--- src/rtl/riscv_pkg.sv ---
// Shared control definitions for the RISC-V multicycle and pipeline control paths.
// Latency: none (types, constants and pure functions only).
// Backpressure: none; the functions have no storage.
package riscv_pkg;

    typedef enum logic [3:0] {
        FETCH,
        DECODE,
        MEMADR,
        MEMREAD,
        MEMWB,
        MEMWRITE,
        EXECUTER,
        EXECUTEI,
        ALUWB,
        BEQ,
        JAL
    } mc_state_t;

    localparam logic [6:0] OP_LW  = 7'b0000011;
    localparam logic [6:0] OP_SW  = 7'b0100011;
    localparam logic [6:0] OP_R   = 7'b0110011;
    localparam logic [6:0] OP_I   = 7'b0010011;
    localparam logic [6:0] OP_BEQ = 7'b1100011;
    localparam logic [6:0] OP_JAL = 7'b1101111;

    localparam logic [1:0] RES_ALUOUT    = 2'b00;
    localparam logic [1:0] RES_DATA      = 2'b01;
    localparam logic [1:0] RES_ALURESULT = 2'b10;

    localparam logic [1:0] SRCA_PC    = 2'b00;
    localparam logic [1:0] SRCA_OLDPC = 2'b01;
    localparam logic [1:0] SRCA_RS1   = 2'b10;

    localparam logic [1:0] SRCB_RS2  = 2'b00;
    localparam logic [1:0] SRCB_IMM  = 2'b01;
    localparam logic [1:0] SRCB_FOUR = 2'b10;

    localparam logic [1:0] ALUOP_ADD   = 2'b00;
    localparam logic [1:0] ALUOP_SUB   = 2'b01;
    localparam logic [1:0] ALUOP_FUNCT = 2'b10;

    localparam logic [1:0] IMM_I = 2'b00;
    localparam logic [1:0] IMM_S = 2'b01;
    localparam logic [1:0] IMM_B = 2'b10;
    localparam logic [1:0] IMM_J = 2'b11;

    // Per-state control word. Fields that need a live input (mem_ready, zero, op)
    // to become a strobe are carried as qualifiers and combined at the top level.
    typedef struct packed {
        logic       adrsrc;
        logic       memwrite;
        logic       regwrite;
        logic [1:0] resultsrc;
        logic [1:0] alusrca;
        logic [1:0] alusrcb;
        logic [1:0] aluop;
        logic       branch;    // pcwrite follows the ALU zero flag
        logic       pcupdate;  // unconditional PC write
        logic       fetch;     // irwrite/pcwrite on mem_ready
        logic       done;      // unconditional retire
        logic       done_rdy;  // retire on mem_ready
        logic       decode;    // illegal-opcode check is live
        logic       mem_wait;  // state stalls on mem_ready
    } ctrl_t;

    function automatic logic op_legal(input logic [6:0] op);
        logic ok;
        case (op)
            OP_LW, OP_SW, OP_R, OP_I, OP_BEQ, OP_JAL: ok = 1'b1;
            default:                                  ok = 1'b0;
        endcase
        return ok;
    endfunction

    function automatic ctrl_t state_ctrl(input mc_state_t s);
        ctrl_t c;
        c = '0;
        case (s)
            FETCH: begin
                c.alusrca   = SRCA_PC;
                c.alusrcb   = SRCB_FOUR;
                c.aluop     = ALUOP_ADD;
                c.resultsrc = RES_ALURESULT;
                c.fetch     = 1'b1;
                c.mem_wait  = 1'b1;
            end
            DECODE: begin
                c.alusrca = SRCA_OLDPC;
                c.alusrcb = SRCB_IMM;
                c.decode  = 1'b1;
            end
            MEMADR: begin
                c.alusrca = SRCA_RS1;
                c.alusrcb = SRCB_IMM;
            end
            MEMREAD: begin
                c.adrsrc    = 1'b1;
                c.resultsrc = RES_ALUOUT;
                c.mem_wait  = 1'b1;
            end
            MEMWB: begin
                c.resultsrc = RES_DATA;
                c.regwrite  = 1'b1;
                c.done      = 1'b1;
            end
            MEMWRITE: begin
                c.adrsrc    = 1'b1;
                c.resultsrc = RES_ALUOUT;
                c.memwrite  = 1'b1;
                c.done_rdy  = 1'b1;
                c.mem_wait  = 1'b1;
            end
            EXECUTER: begin
                c.alusrca = SRCA_RS1;
                c.alusrcb = SRCB_RS2;
                c.aluop   = ALUOP_FUNCT;
            end
            EXECUTEI: begin
                c.alusrca = SRCA_RS1;
                c.alusrcb = SRCB_IMM;
                c.aluop   = ALUOP_FUNCT;
            end
            ALUWB: begin
                c.resultsrc = RES_ALUOUT;
                c.regwrite  = 1'b1;
                c.done      = 1'b1;
            end
            BEQ: begin
                c.alusrca   = SRCA_RS1;
                c.alusrcb   = SRCB_RS2;
                c.aluop     = ALUOP_SUB;
                c.resultsrc = RES_ALUOUT;
                c.branch    = 1'b1;
                c.done      = 1'b1;
            end
            JAL: begin
                c.alusrca   = SRCA_OLDPC;
                c.alusrcb   = SRCB_FOUR;
                c.resultsrc = RES_ALUOUT;
                c.pcupdate  = 1'b1;
            end
            default: c = '0;
        endcase
        return c;
    endfunction

    // op is only looked at in DECODE and MEMADR; every other state ignores it.
    function automatic mc_state_t next_state(input mc_state_t s,
                                             input logic [6:0] op,
                                             input logic       mem_ready);
        mc_state_t n;
        case (s)
            FETCH:    n = mem_ready ? DECODE : FETCH;
            DECODE: begin
                case (op)
                    OP_LW, OP_SW: n = MEMADR;
                    OP_R:         n = EXECUTER;
                    OP_I:         n = EXECUTEI;
                    OP_BEQ:       n = BEQ;
                    OP_JAL:       n = JAL;
                    default:      n = FETCH;
                endcase
            end
            MEMADR:   n = (op == OP_LW) ? MEMREAD : MEMWRITE;
            MEMREAD:  n = mem_ready ? MEMWB : MEMREAD;
            MEMWB:    n = FETCH;
            MEMWRITE: n = mem_ready ? FETCH : MEMWRITE;
            EXECUTER: n = ALUWB;
            EXECUTEI: n = ALUWB;
            ALUWB:    n = FETCH;
            BEQ:      n = FETCH;
            JAL:      n = ALUWB;
            default:  n = FETCH;
        endcase
        return n;
    endfunction

endpackage

--- src/rtl/imm_src_dec.sv ---
// Immediate-format select from the opcode; shared by multicycle and pipeline decode.
// Latency: combinational.
// Backpressure: none.
module imm_src_dec
    import riscv_pkg::*;
(
    input  logic [6:0] op,
    output logic [1:0] immsrc
);

    // Opcode to immediate format; everything not S/B/J uses the I layout.
    always_comb begin
        immsrc = IMM_I;
        case (op)
            OP_SW:   immsrc = IMM_S;
            OP_BEQ:  immsrc = IMM_B;
            OP_JAL:  immsrc = IMM_J;
            default: immsrc = IMM_I;
        endcase
    end

endmodule

--- src/rtl/multicycle_ctrl.sv ---
// Control FSM for the multicycle RISC-V datapath (shared memory, single ALU).
// Latency: one state per clock; lw 5, sw/R/I/jal 4, beq 3, illegal 2 cycles at full memory rate.
// Backpressure: FETCH, MEMREAD and MEMWRITE hold until mem_ready; long stalls raise sticky mem_timeout.
module multicycle_ctrl
    import riscv_pkg::*;
#(
    parameter int TIMEOUT = 255
) (
    input  logic       clk,
    input  logic       reset,
    input  logic [6:0] op,
    input  logic       zero,
    input  logic       mem_ready,
    output logic       pcwrite,
    output logic       adrsrc,
    output logic       memwrite,
    output logic       irwrite,
    output logic       regwrite,
    output logic [1:0] resultsrc,
    output logic [1:0] alusrca,
    output logic [1:0] alusrcb,
    output logic [1:0] aluop,
    output logic [1:0] immsrc,
    output logic       instr_done,
    output logic       illegal_op,
    output logic       mem_timeout
);

    localparam int              CW        = (TIMEOUT > 0) ? $clog2(TIMEOUT + 1) : 1;
    localparam logic [CW-1:0]   STALL_MAX = CW'(TIMEOUT);

    mc_state_t     state;
    mc_state_t     state_nxt;
    ctrl_t         ctrl;
    logic [CW-1:0] stall_cnt;
    logic [CW-1:0] stall_nxt;
    logic          illegal;

    assign state_nxt = next_state(state, op, mem_ready);

    // State register plus the control word for the state being entered, so the
    // Moore selects come straight out of flops.
    always_ff @(posedge clk or posedge reset) begin
        if (reset) begin
            state <= FETCH;
            ctrl  <= state_ctrl(FETCH);
        end else begin
            state <= state_nxt;
            ctrl  <= state_ctrl(state_nxt);
        end
    end

    // The counter only runs while a wait state is stalled; any completion or
    // state change brings it back to zero. It saturates rather than wrapping.
    assign stall_nxt = (ctrl.mem_wait && !mem_ready)
                     ? ((stall_cnt == STALL_MAX) ? stall_cnt : stall_cnt + CW'(1))
                     : '0;

    // Stall counter and sticky timeout flag; the FSM keeps waiting regardless.
    always_ff @(posedge clk or posedge reset) begin
        if (reset) begin
            stall_cnt   <= '0;
            mem_timeout <= 1'b0;
        end else begin
            stall_cnt <= stall_nxt;
            if (stall_nxt == STALL_MAX) begin
                mem_timeout <= 1'b1;
            end
        end
    end

    imm_src_dec u_imm_src_dec (
        .op     (op),
        .immsrc (immsrc)
    );

    assign illegal = ctrl.decode && !op_legal(op);

    // Strobes are gated by reset so an abandoned instruction never writes state.
    assign pcwrite    = !reset && ((ctrl.branch && zero) || ctrl.pcupdate || (ctrl.fetch && mem_ready));
    assign irwrite    = !reset && ctrl.fetch && mem_ready;
    assign memwrite   = !reset && ctrl.memwrite;
    assign regwrite   = !reset && ctrl.regwrite;
    assign illegal_op = !reset && illegal;
    assign instr_done = !reset && (ctrl.done || (ctrl.done_rdy && mem_ready) || illegal);

    assign adrsrc    = ctrl.adrsrc;
    assign resultsrc = ctrl.resultsrc;
    assign alusrca   = ctrl.alusrca;
    assign alusrcb   = ctrl.alusrcb;
    assign aluop     = ctrl.aluop;

endmodule

--- config.mk ---
export PLATFORM = asap7
export DESIGN_NAME = multicycle_ctrl
export DESIGN_NICKNAME = d
export VERILOG_FILES = /design/src/rtl/riscv_pkg.sv /design/src/rtl/imm_src_dec.sv /design/src/rtl/multicycle_ctrl.sv
export SDC_FILE = /design/constraint.sdc
export NUM_CORES = 1
export LEC_CHECK = 0
export ABC_AREA = 1
export BUFFER_PORTS_ARGS = -buffer_cell BUFx3_ASAP7_75t_R
export CAP_MARGIN = 20
export CORE_ASPECT_RATIO = 0.5
export CORE_MARGIN = 1
export CORE_UTILIZATION = 53
export CORNER = TC
export CTS_CLUSTER_SIZE = 30
export DETAILED_ROUTE_END_ITERATION = 10
export PLACE_DENSITY = 0.78
export SYNTH_ARGS = -nofsm -noshare
export SYNTH_HDL_FRONTEND = slang
export SYNTH_HIERARCHICAL = 1
export SYNTH_MINIMUM_KEEP_SIZE = 0
export SYNTH_SLANG_ARGS = --single-unit
--- constraint.sdc ---
# times in ps, capacitances in fF
create_clock -name clk -period 280 [get_ports clk]
set_input_delay 0 -clock clk [delete_from_list [all_inputs] [get_ports clk]]
set_output_delay 0 -clock clk [all_outputs]
set_load 1 [all_outputs]
; ---- After elaboration in Yosys (flattened, before gate mapping)
; Cells that the tools add are included.
[classes]
n_mux = 22
add_sub_neg = 1
eq_ne = 25
n_reduce_logical = 31
[op_table]
columns = operator, count
row1 = $pmux 4 s5, 2
row2 = $eq 4x3->1 const B, 7
row3 = $pmux 4 s6, 1
row4 = $eq 4x2->1 const B, 4
row5 = $eq 4x4->1 const B, 4
row6 = $eq 8x8->1 const B, 2
row7 = $mux 8, 2
row8 = $eq 7x6->1 const B, 2
row9 = $eq 7x7->1 const B, 2
row10 = $logic_and 1x1->1, 12
row11 = $reduce_or 2->1, 6
row12 = $mux 1, 11
row13 = $mux 3, 3
row14 = $reduce_or 3->1, 3
row15 = $add 8x1->8 const B, 1
row16 = $eq 4x1->1 const B, 2
row17 = $logic_not 4->1, 2
row18 = $pmux 2 s2, 2
row19 = $eq 7x2->1 const B, 1
row20 = $eq 7x5->1 const B, 1
row21 = $pmux 2 s3, 1
row22 = $reduce_or 6->1, 1
row23 = $logic_or 1x1->1, 4
row24 = $logic_not 1->1, 3
[totals]
inputBits = 11
register_bits = 30

; ---- Longest topological paths before layout
; Gate-level depths: netlist of the first run.
[depth]
depth_word = 7
depth_mapped = 11

; ---- Hierarchy
; The synthesis of the first run kept the hierarchy.
[modules_own_cells]
columns = module, cells_each, area_each_um2, n_inst
row1 = multicycle_ctrl, 203, 27.410, 1
row2 = imm_src_dec, 17, 1.516, 1

; ---- Worst setup path after synthesis of the first run
; Ideal clock, no wire load.
[synth_timing]
path_kind = register to register
from = register state[3]
to = register ctrl[0] in the netlist's numbering
arrival_ps = 257.5
n_path_buf = 0
slack_ps = 0.6
period_less_slack_ps = 279.4
stages_incl_launch_ff = 8
cell_sequence = DFFASRHQNx1 > NAND2x2 > NOR2x1 > NAND3x2 > NAND3x2 > NOR2x2 > NAND2x2 > NAND2x2
[synth_between]
elab_chain_len = 6
word_cells_on_any_way = 15
[synth_rtl]
columns = element, line_no
row1 = start: declaration, multicycle_ctrl.sv:32  ; mc_state_t state;
row2 = start signal: assignment, multicycle_ctrl.sv:48  ; state <= state_nxt;
row3 = $eq 4x4->1 or $eq 4x3->1 (tied branches), riscv_pkg.sv:153  ; case (s)
row4 = $reduce_or 3->1 (no source line), n/a
row5 = $pmux 4 s6 *, riscv_pkg.sv:153
row6 = net state_nxt[2], multicycle_ctrl.sv:33  ; mc_state_t state_nxt;
row7 = $eq 4x3->1 (tied with other cells), riscv_pkg.sv:79  ; case (s)
row8 = $reduce_or 3->1 (no source line) *, n/a
row9 = $mux 1 *, riscv_pkg.sv:79
row10 = end signal: assignment, multicycle_ctrl.sv:46  ; ctrl <= state_ctrl(FETCH);
row11 = end signal: assignment, multicycle_ctrl.sv:49  ; ctrl <= state_ctrl(state_nxt);
row12 = end: declaration, multicycle_ctrl.sv:34  ; ctrl_t ctrl;
; Mark *: on every way through the listed nets, which the timed path passes. The rest lies on a longest branch.
; A chain may end at the register's enable or synchronous reset.

; ---- Final worst setup path of the first run
[layout_timing]
from = register state[3]
to = register ctrl[0] in the netlist's numbering
[layout_between]
elab_chain_len = 6
word_cells_on_any_way = 15
[layout_rtl]
columns = element, line_no
row1 = $eq 4x4->1 or $eq 4x3->1 (tied branches), riscv_pkg.sv:153
row2 = $reduce_or 3->1 (no source line), n/a
row3 = $pmux 4 s6 *, riscv_pkg.sv:153
row4 = $eq 4x3->1 (tied with other cells), riscv_pkg.sv:79
row5 = $reduce_or 3->1 (no source line) *, n/a
row6 = $mux 1 *, riscv_pkg.sv:79
; Mark *: on every way between the ends. The rest lies on a longest branch, timed or not.

==> results_dict.tcl, run 1 <==
set metrics [dict create \
    netSwitchingFraction 0.401 \
    insertion_delay_ps 53 \
    clock_sink_count 28 \
    yosys.area_share.adder 0 \
    comb_power_share 0.333 \
    synth_largest_type_area_fraction 0.367 \
    crit_path_start_kind "register" \
    totalWireLength_um 453 \
    layout_setup_ws_ps -3.41 \
    pwr-share-seq 0.419 \
    r2r.worst_path.cells 9 \
    grt-ovfl-total 0 \
    buffer_and_inverter_count_on_the_worst_path 2 \
    grt_start_max_net_pins 31 \
    post-synth-top-area-cell "DFFASRHQNx1_ASAP7_75t_R" \
    finalInstanceArea_um2 35.1 \
    clock_tree.htree_level_count 1 \
    path_max_fanout 6 \
    synth_cell_types 28 \
    place_area_um2 33.5 \
    clk_root_buffer_cell "BUFx2_ASAP7_75t_R" \
    n_antenna_cell 0 \
    crit_chain "NAND2x2 -> BUFx6f -> AOI211x1 -> INVx1 -> NAND2x1 -> NOR2x2 -> NOR2x2 -> AOI21x1 -> NAND2x2" \
    achievable-frequency_mhz 3530 \
    failed_checks "negative setup slack" \
    tightest_slew_ps 68.7 \
    synth.cell_area_um2 28.9 \
    layout-area-overhead-vs-synth_pct 21.4 \
    drt.antenna.violating_nets 0 \
    io-pin-count 29 \
    cpLargestDelayFamily "simple AND/OR/NAND/NOR gates" \
    drv_cap 0 \
    rows 19 \
    pint_mw 0.119 \
    final_weighted_congestion_in_routability_driven_placement 0.521 \
    synth_area_leaders "DFFASRHQNx1_ASAP7_75t_R 37%, NAND2x1_ASAP7_75t_R 9.7%, NOR2x1_ASAP7_75t_R 9.7%" \
    detail_route.drc_violations 0 \
    routed-via-count 1858 \
    clockPowerShare 0.248 \
    power.density_nw_per_um2 5670 \
    drive_gt1_frac 0.356 \
    chipHeight_um 7.22 \
    fp.dieArea_um2 89.9 \
    holdCritPathClass "in2async" \
    final.period_utilization 1.01 \
    ys_ff_latch 28 \
    detail_route.iter0.violations 12 \
    hold_violations 0 \
    drt_first_pass_iters 4 \
    num-nets-final 301 \
    synth_simple_gate_area_share 0.418 \
    status "complete, but fails checks" \
    worst_ep_required_time_ps 316 \
    initial_utilization 0.544 \
    place_inst 310 \
    port_buffers 28 \
    timing.critical_path.slowest_cell_delay_ps 79 \
    synth-seq-area-share 0.367 \
    cts.reportedPaths.clkPinSlew_ps 49 \
    rsz_0062_raised_after_global_routing "yes" \
    synth_xor_xnor_area_share 0.0111 \
    timing.final.max_slew_violations 0 \
    total_switching_power_mw 0.0799 \
    global_route.usage.total 0.0675 \
    period_minus_slack_ps 283 \
    tritoncts "built" \
    tritoncts.num_buffers 3 \
    fin_cells 327 \
    launching_point_of_the_worst_reg2reg_path "state[3]" \
    first_global_vias 1803 \
    die_width_um 12.4 \
    routed-wl-m3_um 242 \
    route.detailed.wl_per_inst_um 1.39 \
    critPathSlowestCell "DFFASRHQNx1_ASAP7_75t_R" \
    grt_first_pass_wirelength_um 776 \
    fin_tns_setup_ps -3.79 \
    vias_per_cell 5.68 \
    coreArea_um2 53.2 \
    ir_worst_vdd_v 0.00220 \
    m4RoutedLength_um 26 \
    mapped_cells 220 \
    m2_routed_wirelength_after_detailed_routing_um 168 \
    maxSlewHeadroom 0.785 \
    p_leak_nw 27.0 \
    r2r_setup_slack_ps -3 \
    clockBufferDepth 2 \
    endpoint_kind "register" \
    synthesized_area_fraction_occupied_by_ao_oa_aoi_and_oai_cells 0.100 \
    timing.final.setup_violations 3 \
    synth_comb_area_leader "simple AND/OR/NAND/NOR gates" \
    dp_hpwl_um 378 \
    synth_area_per_cell_um2 0.131 \
    cp.arrival_ps 320 \
    crit-reg2reg-capture "ctrl[0]" \
    ys.warnings.count 33 \
    criticalPathCategory "reg2reg" \
    clock_skew_ps 5.62 \
]
[synth_stat cells (all sizes together)]
library cell and n:
OA211 1, OA21 3, NOR3 7, AOI211 1, OR2 1, XNOR2 1
OAI21 9, AND3 2, NAND2 46, DFFASRHQN 28, NOR2 38, NAND3 5
AO21 5, XOR2 1, AND2 6, BUF 10, INV 44, AOI21 7
OR3 4, TIEHI 1
[worst reg2reg max path, delay by kind of cell, from the launching register on]
family                 cells  stage delay [ps]
AOI/OAI and AO/OA          2               45
DFF                        1               79
buffers and inverters      2               45
and+or+nand+nor            5               97
[power groups by stage]
| stage | registers (mW) | logic, mW | clock network (mW) |
|---|---|---|---|
| 2_1_floorplan | 0.0868 | 0.0460 | 0 |
| 3_3_place_gp | 0.0863 | 0.0610 | 0 |
| 3_5_place_dp | 0.0864 | 0.0618 | 0 |
| 4_1_cts | 0.0834 | 0.0641 | 0.0502 |
| 5_1_grt | 0.0836 | 0.0697 | 0.0531 |
| 6_report | 0.0833 | 0.0663 | 0.0494 |
[cells by family (layout without fill, tap and decap cells)]
group,after synthesis,count (layout)
buf+inv,54,96
xor+xnor,2,2
compound gates,26,26
simple gates,109,109
flops,28,28
other cells,1,28
[what timing repair did]
action                                  4_1_cts  5_1_grt
setup buffers                                 3        4
pin swaps                                     1        7
endpoints found under the hold margin        38        1
hold buffers                                  5        1
endpoints found under the setup margin        7        8
gates resized for setup                       3        1
[sequential cells by signal, indices dropped and copies added, names as in the netlist]
register	cells
alusrca	2
mem_timeout	1
alusrcb	2
resultsrc	1
stall_cnt	8
adrsrc	1
state	4
aluop	2
ctrl	7
[layout by cell type, fill, tap and decap left out]
cell type and instances:
NAND3x1_ASAP7_75t_R 3, OR3x1_ASAP7_75t_R 4, NOR3x2_ASAP7_75t_R 3, DFFASRHQNx1_ASAP7_75t_R 28
NAND2x1_ASAP7_75t_R 32, BUFx6f_ASAP7_75t_R 2, AND2x2_ASAP7_75t_R 6, OA21x2_ASAP7_75t_R 3
NOR2x2_ASAP7_75t_R 7, INVx3_ASAP7_75t_R 1, XOR2x2_ASAP7_75t_R 1, NOR2x1_ASAP7_75t_R 31
NAND3x2_ASAP7_75t_R 2, OA211x2_ASAP7_75t_R 1, OR2x2_ASAP7_75t_R 1, AND3x1_ASAP7_75t_R 2
BUFx2_ASAP7_75t_R 9, TIEHIx1_ASAP7_75t_R 28, OAI21x1_ASAP7_75t_R 9, AOI21x1_ASAP7_75t_R 7
INVx4_ASAP7_75t_R 1, AOI211x1_ASAP7_75t_R 1, INVx1_ASAP7_75t_R 32, INVx2_ASAP7_75t_R 11
NAND2x2_ASAP7_75t_R 14, AO21x1_ASAP7_75t_R 5, XNOR2x2_ASAP7_75t_R 1, BUFx3_ASAP7_75t_R 40
NOR3x1_ASAP7_75t_R 4
[how the worst max path moves through the flow]
| stage | cells after the start | start | to |
|---|---|---|---|
| floorplan | 7 | state[3] | ctrl[0] |
| global placement | 8 | state[2] | alusrcb[1] |
| detailed placement | 8 | state[2] | alusrcb[1] |
| CTS | 9 | state[2] | alusrcb[1] |
| global route | 9 | state[3] | ctrl[0] |
| finish | 9 | state[3] | ctrl[0] |
[through the flow]
stage          utilization  worst slack [ps]  power [mW]  hold slack [ps]
2_1_floorplan            -             0.584       0.133             5.55
3_3_place_gp         0.630              2.66       0.147             33.5
3_5_place_dp         0.630             -4.54       0.148             33.9
4_1_cts              0.650             0.177       0.198            0.130
5_1_grt              0.660             -12.8       0.206            0.401
6_report             0.660             -3.41       0.199             1.82
[metal layers]
layer  global-route usage  vias up  share of wire
M4                 0.0188       25          0.057
M7                      0        -              0
M5                 0.0183        0          0.035
M3                  0.150       72           0.53
M6                      0        0              0
M2                  0.141     1006           0.37
M1                      -      755              -
[final cells by class]
class / count / area, um^2
Fill cell: 276 / 18.1
Tie cell: 28 / 1.22
Timing Repair Buffer: 48 / 4.23
Clock inverter: 1 / 0.0729
Sequential cell: 28 / 10.6
Multi-Input combinational cell: 137 / 15.5
Clock buffer: 3 / 0.219
Inverter: 44 / 2.13
Tap cell: 38 / 1.11
Note: power is estimated with default switching activity, not from simulation.
==> run 2, diff against run 1 <==
--- a/config.mk
+++ b/config.mk
@@ -8,13 +8,16 @@
 export ABC_AREA = 1
 export BUFFER_PORTS_ARGS = -buffer_cell BUFx3_ASAP7_75t_R
 export CAP_MARGIN = 20
+export CELL_PAD_IN_SITES_DETAIL_PLACEMENT = 1
+export CELL_PAD_IN_SITES_GLOBAL_PLACEMENT = 1
 export CORE_ASPECT_RATIO = 0.5
 export CORE_MARGIN = 1
-export CORE_UTILIZATION = 53
+export CORE_UTILIZATION = 50
 export CORNER = TC
 export CTS_CLUSTER_SIZE = 30
 export DETAILED_ROUTE_END_ITERATION = 10
-export PLACE_DENSITY = 0.78
+export GPL_TIMING_DRIVEN = 0
+export PLACE_DENSITY_LB_ADDON = 0.1
 export SYNTH_ARGS = -nofsm -noshare
 export SYNTH_HDL_FRONTEND = slang
 export SYNTH_HIERARCHICAL = 1
==> constraint.sdc (replaced) <==
# times in ps, capacitances in fF
create_clock -name clk -period 330 [get_ports clk]
set_input_delay 0 -clock clk [delete_from_list [all_inputs] [get_ports clk]]
set_output_delay 0 -clock clk [all_outputs]
set_load 1 [all_outputs]
==> run 2 against run 1 <==
  * The run now ends clean
  * Worst hold slack gained 1.3 ps
  * Global-route usage grew 0.083 points
  * Maximum frequency shrank 5.8%
  * Die area grew 4.7%
  * Setup slack gained 33 ps
  * Total power shrank 14%
  * Non-clock buffer count shrank 9
  * Combinational power shrank 22%
  * Sequential power shrank 14%
  * Register-to-register slack gained 33 ps
  * Largest cell class unchanged
==> results_dict.tcl, run 2 (same netlist as run 1, synthesis figures left out) <==
set metrics [dict create \
    path_max_fanout 8 \
    port_buffers 27 \
    m4RoutedLength_um 20 \
    final.period_utilization 0.912 \
    routed-via-count 1743 \
    insertion_delay_ps 55 \
    r2r.worst_path.cells 7 \
    crit_path_start_kind "register" \
    finalInstanceArea_um2 34.1 \
    clk_root_buffer_cell "BUFx4_ASAP7_75t_R" \
    holdCritPathClass "in2reg" \
    timing.final.max_slew_violations 0 \
    top_layer "M5" \
    achievable-frequency_mhz 3320 \
    number_of_flip_flops_under_the_largest_register_name 8 \
    dp_hpwl_um 403 \
    detail_route.drc_violations 0 \
    layout-area-overhead-vs-synth_pct 17.9 \
    cts_hold_repair.buffers 2 \
    drive_gt1_frac 0.329 \
    cts_resized 0 \
    critPathSlowestCell "DFFASRHQNx1_ASAP7_75t_R" \
    fp.dieArea_um2 94.1 \
    cp.arrival_ps 340 \
    timing.critical_path.slowest_cell_delay_ps 83 \
    status "completed" \
    hp_start "op[5]" \
    crit_chain "NAND2x2 -> NOR2x1 -> NAND3x2 -> NAND3x2 -> NOR2x2 -> NAND2x2 -> NAND2x2" \
    buffer_and_inverter_count_on_the_worst_path 0 \
    clockBufferDepth 2 \
    io-pin-count 29 \
    vias_per_cell 5.48 \
    clock_sink_count 28 \
    route.detailed.wl_per_inst_um 1.47 \
    endpoint_kind "register" \
    hold_violations 0 \
    grt_first_pass_wirelength_um 812 \
    timing.final.setup_violations 0 \
    p_leak_nw 25.3 \
    crit_top_cell "NAND2x2_ASAP7_75t_R" \
    clock_tree.htree_level_count 1 \
    detail_route.iter0.violations 39 \
    detailedPlace.worstSlack_ps 29.1 \
    drt.antenna.violating_nets 0 \
    tritoncts "built" \
    r2r_setup_slack_ps 29 \
    power.density_nw_per_um2 5040 \
    rows 19 \
    drv_cap 0 \
    finalCoreUtilization 0.622 \
    worst_ep_required_time_ps 369 \
    top_regs "stall_cnt (8), ctrl (7), state (4)" \
    min_delay_worst_endpoint "state[2]" \
    routed-wl-m3_um 253 \
    grt-ovfl-total 0 \
    num-nets-final 292 \
    coreArea_um2 54.9 \
    tightest_slew_ps 252 \
    grt_start_max_net_pins 31 \
    cpLargestDelayFamily "simple AND/OR/NAND/NOR gates" \
    final_weighted_congestion_in_routability_driven_placement 0.498 \
    first_global_vias 1883 \
    regMostFlops "stall_cnt" \
    totalWireLength_um 467 \
    chipHeight_um 7.38 \
    place_area_um2 33.6 \
    most-common-layout-cells "32 x INVx1_ASAP7_75t_R, 32 x NOR2x1_ASAP7_75t_R, 32 x NAND2x1_ASAP7_75t_R" \
    criticalPathCategory "reg2reg" \
    ir_worst_vdd_v 0.00238 \
    cts.reportedPaths.clkPinSlew_ps 28 \
    clock_skew_ps 3.11 \
    fin_tns_setup_ps 0 \
    launching_point_of_the_worst_reg2reg_path "state[3]" \
    layout_setup_ws_ps 29.1 \
    global_route.usage.total 0.0683 \
    period_minus_slack_ps 301 \
    rsz_0062_raised_after_global_routing "no" \
    tritoncts.num_buffers 3 \
    postCtsSetupBuffers 0 \
    die_width_um 12.8 \
    m2_routed_wirelength_after_detailed_routing_um 178 \
    n_antenna_cell 0 \
    drt_first_pass_iters 3 \
    initial_utilization 0.527 \
    maxSlewHeadroom 0.212 \
    crit-reg2reg-capture "ctrl[0]" \
    holdPathStages 5 \
]
run 2: changes by cell type in the layout (fill, tap and decap cells not counted):
cell / change
BUFx2_ASAP7_75t_R: +1
BUFx3_ASAP7_75t_R: -12
BUFx4_ASAP7_75t_R: +3
BUFx6f_ASAP7_75t_R: -1
NOR2x1_ASAP7_75t_R: +1
NOR2x2_ASAP7_75t_R: -1
NOR3x1_ASAP7_75t_R: +1
NOR3x2_ASAP7_75t_R: -1
run 2: layout make-up:
type / count / area (um^2)
fillers: 442 / 20.7
clock buffers: 3 / 0.306
well taps: 38 / 1.11
tie cells: 28 / 1.22
flip-flops and latches: 28 / 10.6
plain buffers: 10 / 0.816
multi-input cells: 137 / 15.3
clock inverters: 1 / 0.0729
inverters: 44 / 2.13
repair buffers: 29 / 2.51
run 2: stage by stage:
stage | total power [mW] | instances | hold slack, ps
3_3_place_gp | 0.125 | 312 | 42.2
4_1_cts | 0.174 | 318 | 3.47
5_1_grt | 0.179 | 318 | 4.70
6_report | 0.172 | 318 | 3.15
2_1_floorplan | 0.113 | 247 | 5.55
3_5_place_dp | 0.126 | 312 | 43.4
run 2: worst max-delay path by stage:
stage	startpoint	depth (start not counted)	endpoint	slack, ps
finish	state[3]	7	ctrl[0]	29
global route	state[3]	7	ctrl[0]	17
CTS	state[3]	7	ctrl[0]	28
detailed placement	state[3]	7	ctrl[0]	29
global placement	state[3]	7	ctrl[0]	34
floorplan	state[3]	7	ctrl[0]	51
run 2: routing by layer:
metal	global-route usage	vias up
M3	0.157	41
M4	0.0164	19
M1	-	738
M5	0.0210	0
M6	0	0
M2	0.137	945
M7	0	-
run 2: power breakdown:
| part | switching [mW] | leakage (nW) | total, mW | internal (mW) |
|---|---|---|---|---|
| registers | 0.00313 | 4.28 | 0.0718 | 0.0687 |
| clock network | 0.0304 | 0.435 | 0.0483 | 0.0179 |
| logic | 0.0324 | 20.6 | 0.0519 | 0.0195 |
| total | 0.0659 | 25.3 | 0.172 | 0.106 |
run 2: worst register-to-register path: stages, from the launching register on:
cell,delay [ps]
DFFASRHQNx1_ASAP7_75t_R,83
NAND2x2_ASAP7_75t_R,50
NOR2x1_ASAP7_75t_R,41
NAND3x2_ASAP7_75t_R,34
NAND3x2_ASAP7_75t_R,20
NOR2x2_ASAP7_75t_R,21
NAND2x2_ASAP7_75t_R,20
NAND2x2_ASAP7_75t_R,16
==> run 3, diff against run 2 <==
--- a/config.mk
+++ b/config.mk
@@ -8,11 +8,11 @@
 export ABC_AREA = 1
 export BUFFER_PORTS_ARGS = -buffer_cell BUFx3_ASAP7_75t_R
 export CAP_MARGIN = 20
-export CELL_PAD_IN_SITES_DETAIL_PLACEMENT = 1
-export CELL_PAD_IN_SITES_GLOBAL_PLACEMENT = 1
+export CELL_PAD_IN_SITES_DETAIL_PLACEMENT = 2
+export CELL_PAD_IN_SITES_GLOBAL_PLACEMENT = 2
 export CORE_ASPECT_RATIO = 0.5
 export CORE_MARGIN = 1
-export CORE_UTILIZATION = 50
+export CORE_UTILIZATION = 41
 export CORNER = TC
 export CTS_CLUSTER_SIZE = 30
 export DETAILED_ROUTE_END_ITERATION = 10
==> run 3 against run 2 <==
  * Clock power up 2%
  * Sequential power about the same
  * Sequential cell count unchanged
  * Core utilization down 11 points
  * Maximum frequency up 0.62%
  * Global-route usage down 0.48 points
  * Register-to-register slack better by 2 ps
  * Worst hold slack better by 1.5 ps
  * Via count up 2.2%
==> results_dict.tcl, run 3 (same netlist as run 1, synthesis figures left out) <==
set metrics [dict create \
    status "completed" \
    netSwitchingFraction 0.388 \
    clockPowerShare 0.284 \
    critPathSlowestCell "DFFASRHQNx1_ASAP7_75t_R" \
    crit_path_start_kind "register" \
    cp.arrival_ps 338 \
    achievable-frequency_mhz 3340 \
    drt_first_pass_iters 2 \
    final.period_utilization 0.906 \
    fillerInstances 474 \
    rows 21 \
    coreArea_um2 67.1 \
    port_buffers 27 \
    detail_route.drc_violations 0 \
    clock_skew_ps 3.45 \
    rsz_0062_raised_after_global_routing "no" \
    multi_input_comb_area_um2 15.3 \
    timing.final.setup_violations 0 \
    first_global_vias 1883 \
    chipHeight_um 7.94 \
    drt.antenna.violating_nets 0 \
    routed-via-count 1782 \
    clockBufferDepth 2 \
    vias_per_cell 5.53 \
    io-pin-count 29 \
    period_minus_slack_ps 299 \
    p_leak_nw 25.3 \
    crit_top_cell "NAND2x2_ASAP7_75t_R" \
    layout-area-overhead-vs-synth_pct 18.3 \
    timing.final.max_slew_violations 0 \
    tightest_slew_ps 257 \
    hold_violations 0 \
    clock_sink_count 28 \
    grt_first_pass_wirelength_um 884 \
    cpLargestDelayFamily "simple AND/OR/NAND/NOR gates" \
    cts.reportedPaths.clkPinSlew_ps 29 \
    num-nets-final 292 \
    pwr-share-seq 0.415 \
    maxSlewHeadroom 0.198 \
    n_antenna_cell 0 \
    final_weighted_congestion_in_routability_driven_placement 0.481 \
    timing.critical_path.slowest_cell_delay_ps 82 \
    fin_tns_setup_ps 0 \
    tritoncts.num_buffers 3 \
    top_regs "stall_cnt (8), ctrl (7), state (4)" \
    drive_gt1_frac 0.329 \
    postCtsSetupBuffers 0 \
    crit_chain "NAND2x2 -> NOR2x1 -> NAND3x2 -> NAND3x2 -> NOR2x2 -> NAND2x2 -> NAND2x2" \
    clock_tree.htree_level_count 1 \
    cts_hold_repair.buffers 2 \
    seq_area_um2 10.6 \
    global_route.usage.total 0.0635 \
    path_max_fanout 8 \
    hold_ws_ps 4.63 \
    grt-ovfl-total 0 \
    place_inst 316 \
    initial_utilization 0.431 \
    dp_hpwl_um 437 \
    insertion_delay_ps 56 \
    holdCritPathClass "in2reg" \
    number_of_flip_flops_under_the_largest_register_name 8 \
    fin_cells 322 \
    cts_resized 0 \
    power.density_nw_per_um2 5070 \
    clk_root_buffer_cell "BUFx4_ASAP7_75t_R" \
    total_switching_power_mw 0.0672 \
    fp.dieArea_um2 110 \
    totalWireLength_um 513 \
    tritoncts "built" \
    most-common-layout-cells "32 x INVx1_ASAP7_75t_R, 32 x NOR2x1_ASAP7_75t_R, 32 x NAND2x1_ASAP7_75t_R" \
    comb_power_share 0.301 \
    worst_ep_required_time_ps 369 \
    die_width_um 13.9 \
    criticalPathCategory "reg2reg" \
    ir_worst_vdd_v 0.00218 \
    buffer_and_inverter_count_on_the_worst_path 0 \
    regMostFlops "stall_cnt" \
    grt_start_max_net_pins 31 \
    endpoint_kind "register" \
    route.detailed.wl_per_inst_um 1.59 \
    drv_cap 0 \
    detail_route.iter0.violations 16 \
    pint_mw 0.106 \
]
run 3: cell counts in the layout (fill, tap and decap cells not counted):
No cell type changed its count.
run 3: worst reg2reg max path, stage delays in order, from the launching register on:
cell,delay (ps)
DFFASRHQNx1_ASAP7_75t_R,82
NAND2x2_ASAP7_75t_R,49
NOR2x1_ASAP7_75t_R,42
NAND3x2_ASAP7_75t_R,32
NAND3x2_ASAP7_75t_R,21
NOR2x2_ASAP7_75t_R,20
NAND2x2_ASAP7_75t_R,20
NAND2x2_ASAP7_75t_R,16
run 3: metal layers:
layer	up-vias	global-route usage	wire (um)	share of wire
M1	738	-	-	-
M2	972	0.124	193	0.38
M3	52	0.152	284	0.55
M4	20	0.0155	21	0.041
M5	0	0.0147	14	0.027
M6	0	0	0	0
M7	-	0	0	0
run 3: cell type report:
class | count | area share
plain buffers | 10 | 0.0239
clock inverters | 1 | 0.00213
flip-flops and latches | 28 | 0.310
tie cells | 28 | 0.0358
multi-input cells | 137 | 0.448
well taps | 42 | 0.0358
clock buffers | 3 | 0.00895
repair buffers | 29 | 0.0733
inverters | 44 | 0.0622
run 3: worst paths after layout:
| check | startpoint | endpoint | slack (ps) | cells after the start |
|---|---|---|---|---|
| max | state[3] | ctrl[0] | 31 | 7 |
| min | op[5] | state[2] | 5 | 5 |
| max reg2reg | state[3] | ctrl[0] | 31 | 7 |
| min reg2reg | mem_timeout | mem_timeout | 55 | 1 |
| max in group asynchronous | reset | alusrcb[1] | 221 | 2 |
| min in group asynchronous | reset | state[0] | 11 | 2 |
run 3: power groups by stage:
| stage | Sequential [mW] | Clock (mW) | Combinational (mW) |
|---|---|---|---|
| after floorplan | 0.0736 | 0 | 0.0391 |
| after global placement | 0.0741 | 0 | 0.0513 |
| after detailed placement | 0.0742 | 0 | 0.0523 |
| after CTS | 0.0721 | 0.0508 | 0.0528 |
| after global routing | 0.0723 | 0.0531 | 0.0553 |
| final | 0.0720 | 0.0492 | 0.0522 |
run 3: metrics by stage:
| step | power, mW | utilization | worst slack [ps] | cell area [um^2] |
|---|---|---|---|---|
| after global placement | 0.125 | 0.503 | 33.2 | 33.7 |
| after global routing | 0.181 | 0.510 | 15.6 | 34.2 |
| after CTS | 0.176 | 0.510 | 28.6 | 34.2 |
| final | 0.173 | 0.510 | 31.0 | 34.2 |
| after floorplan | 0.113 | - | 50.6 | 30.1 |
| after detailed placement | 0.126 | 0.503 | 29.7 | 33.7 |
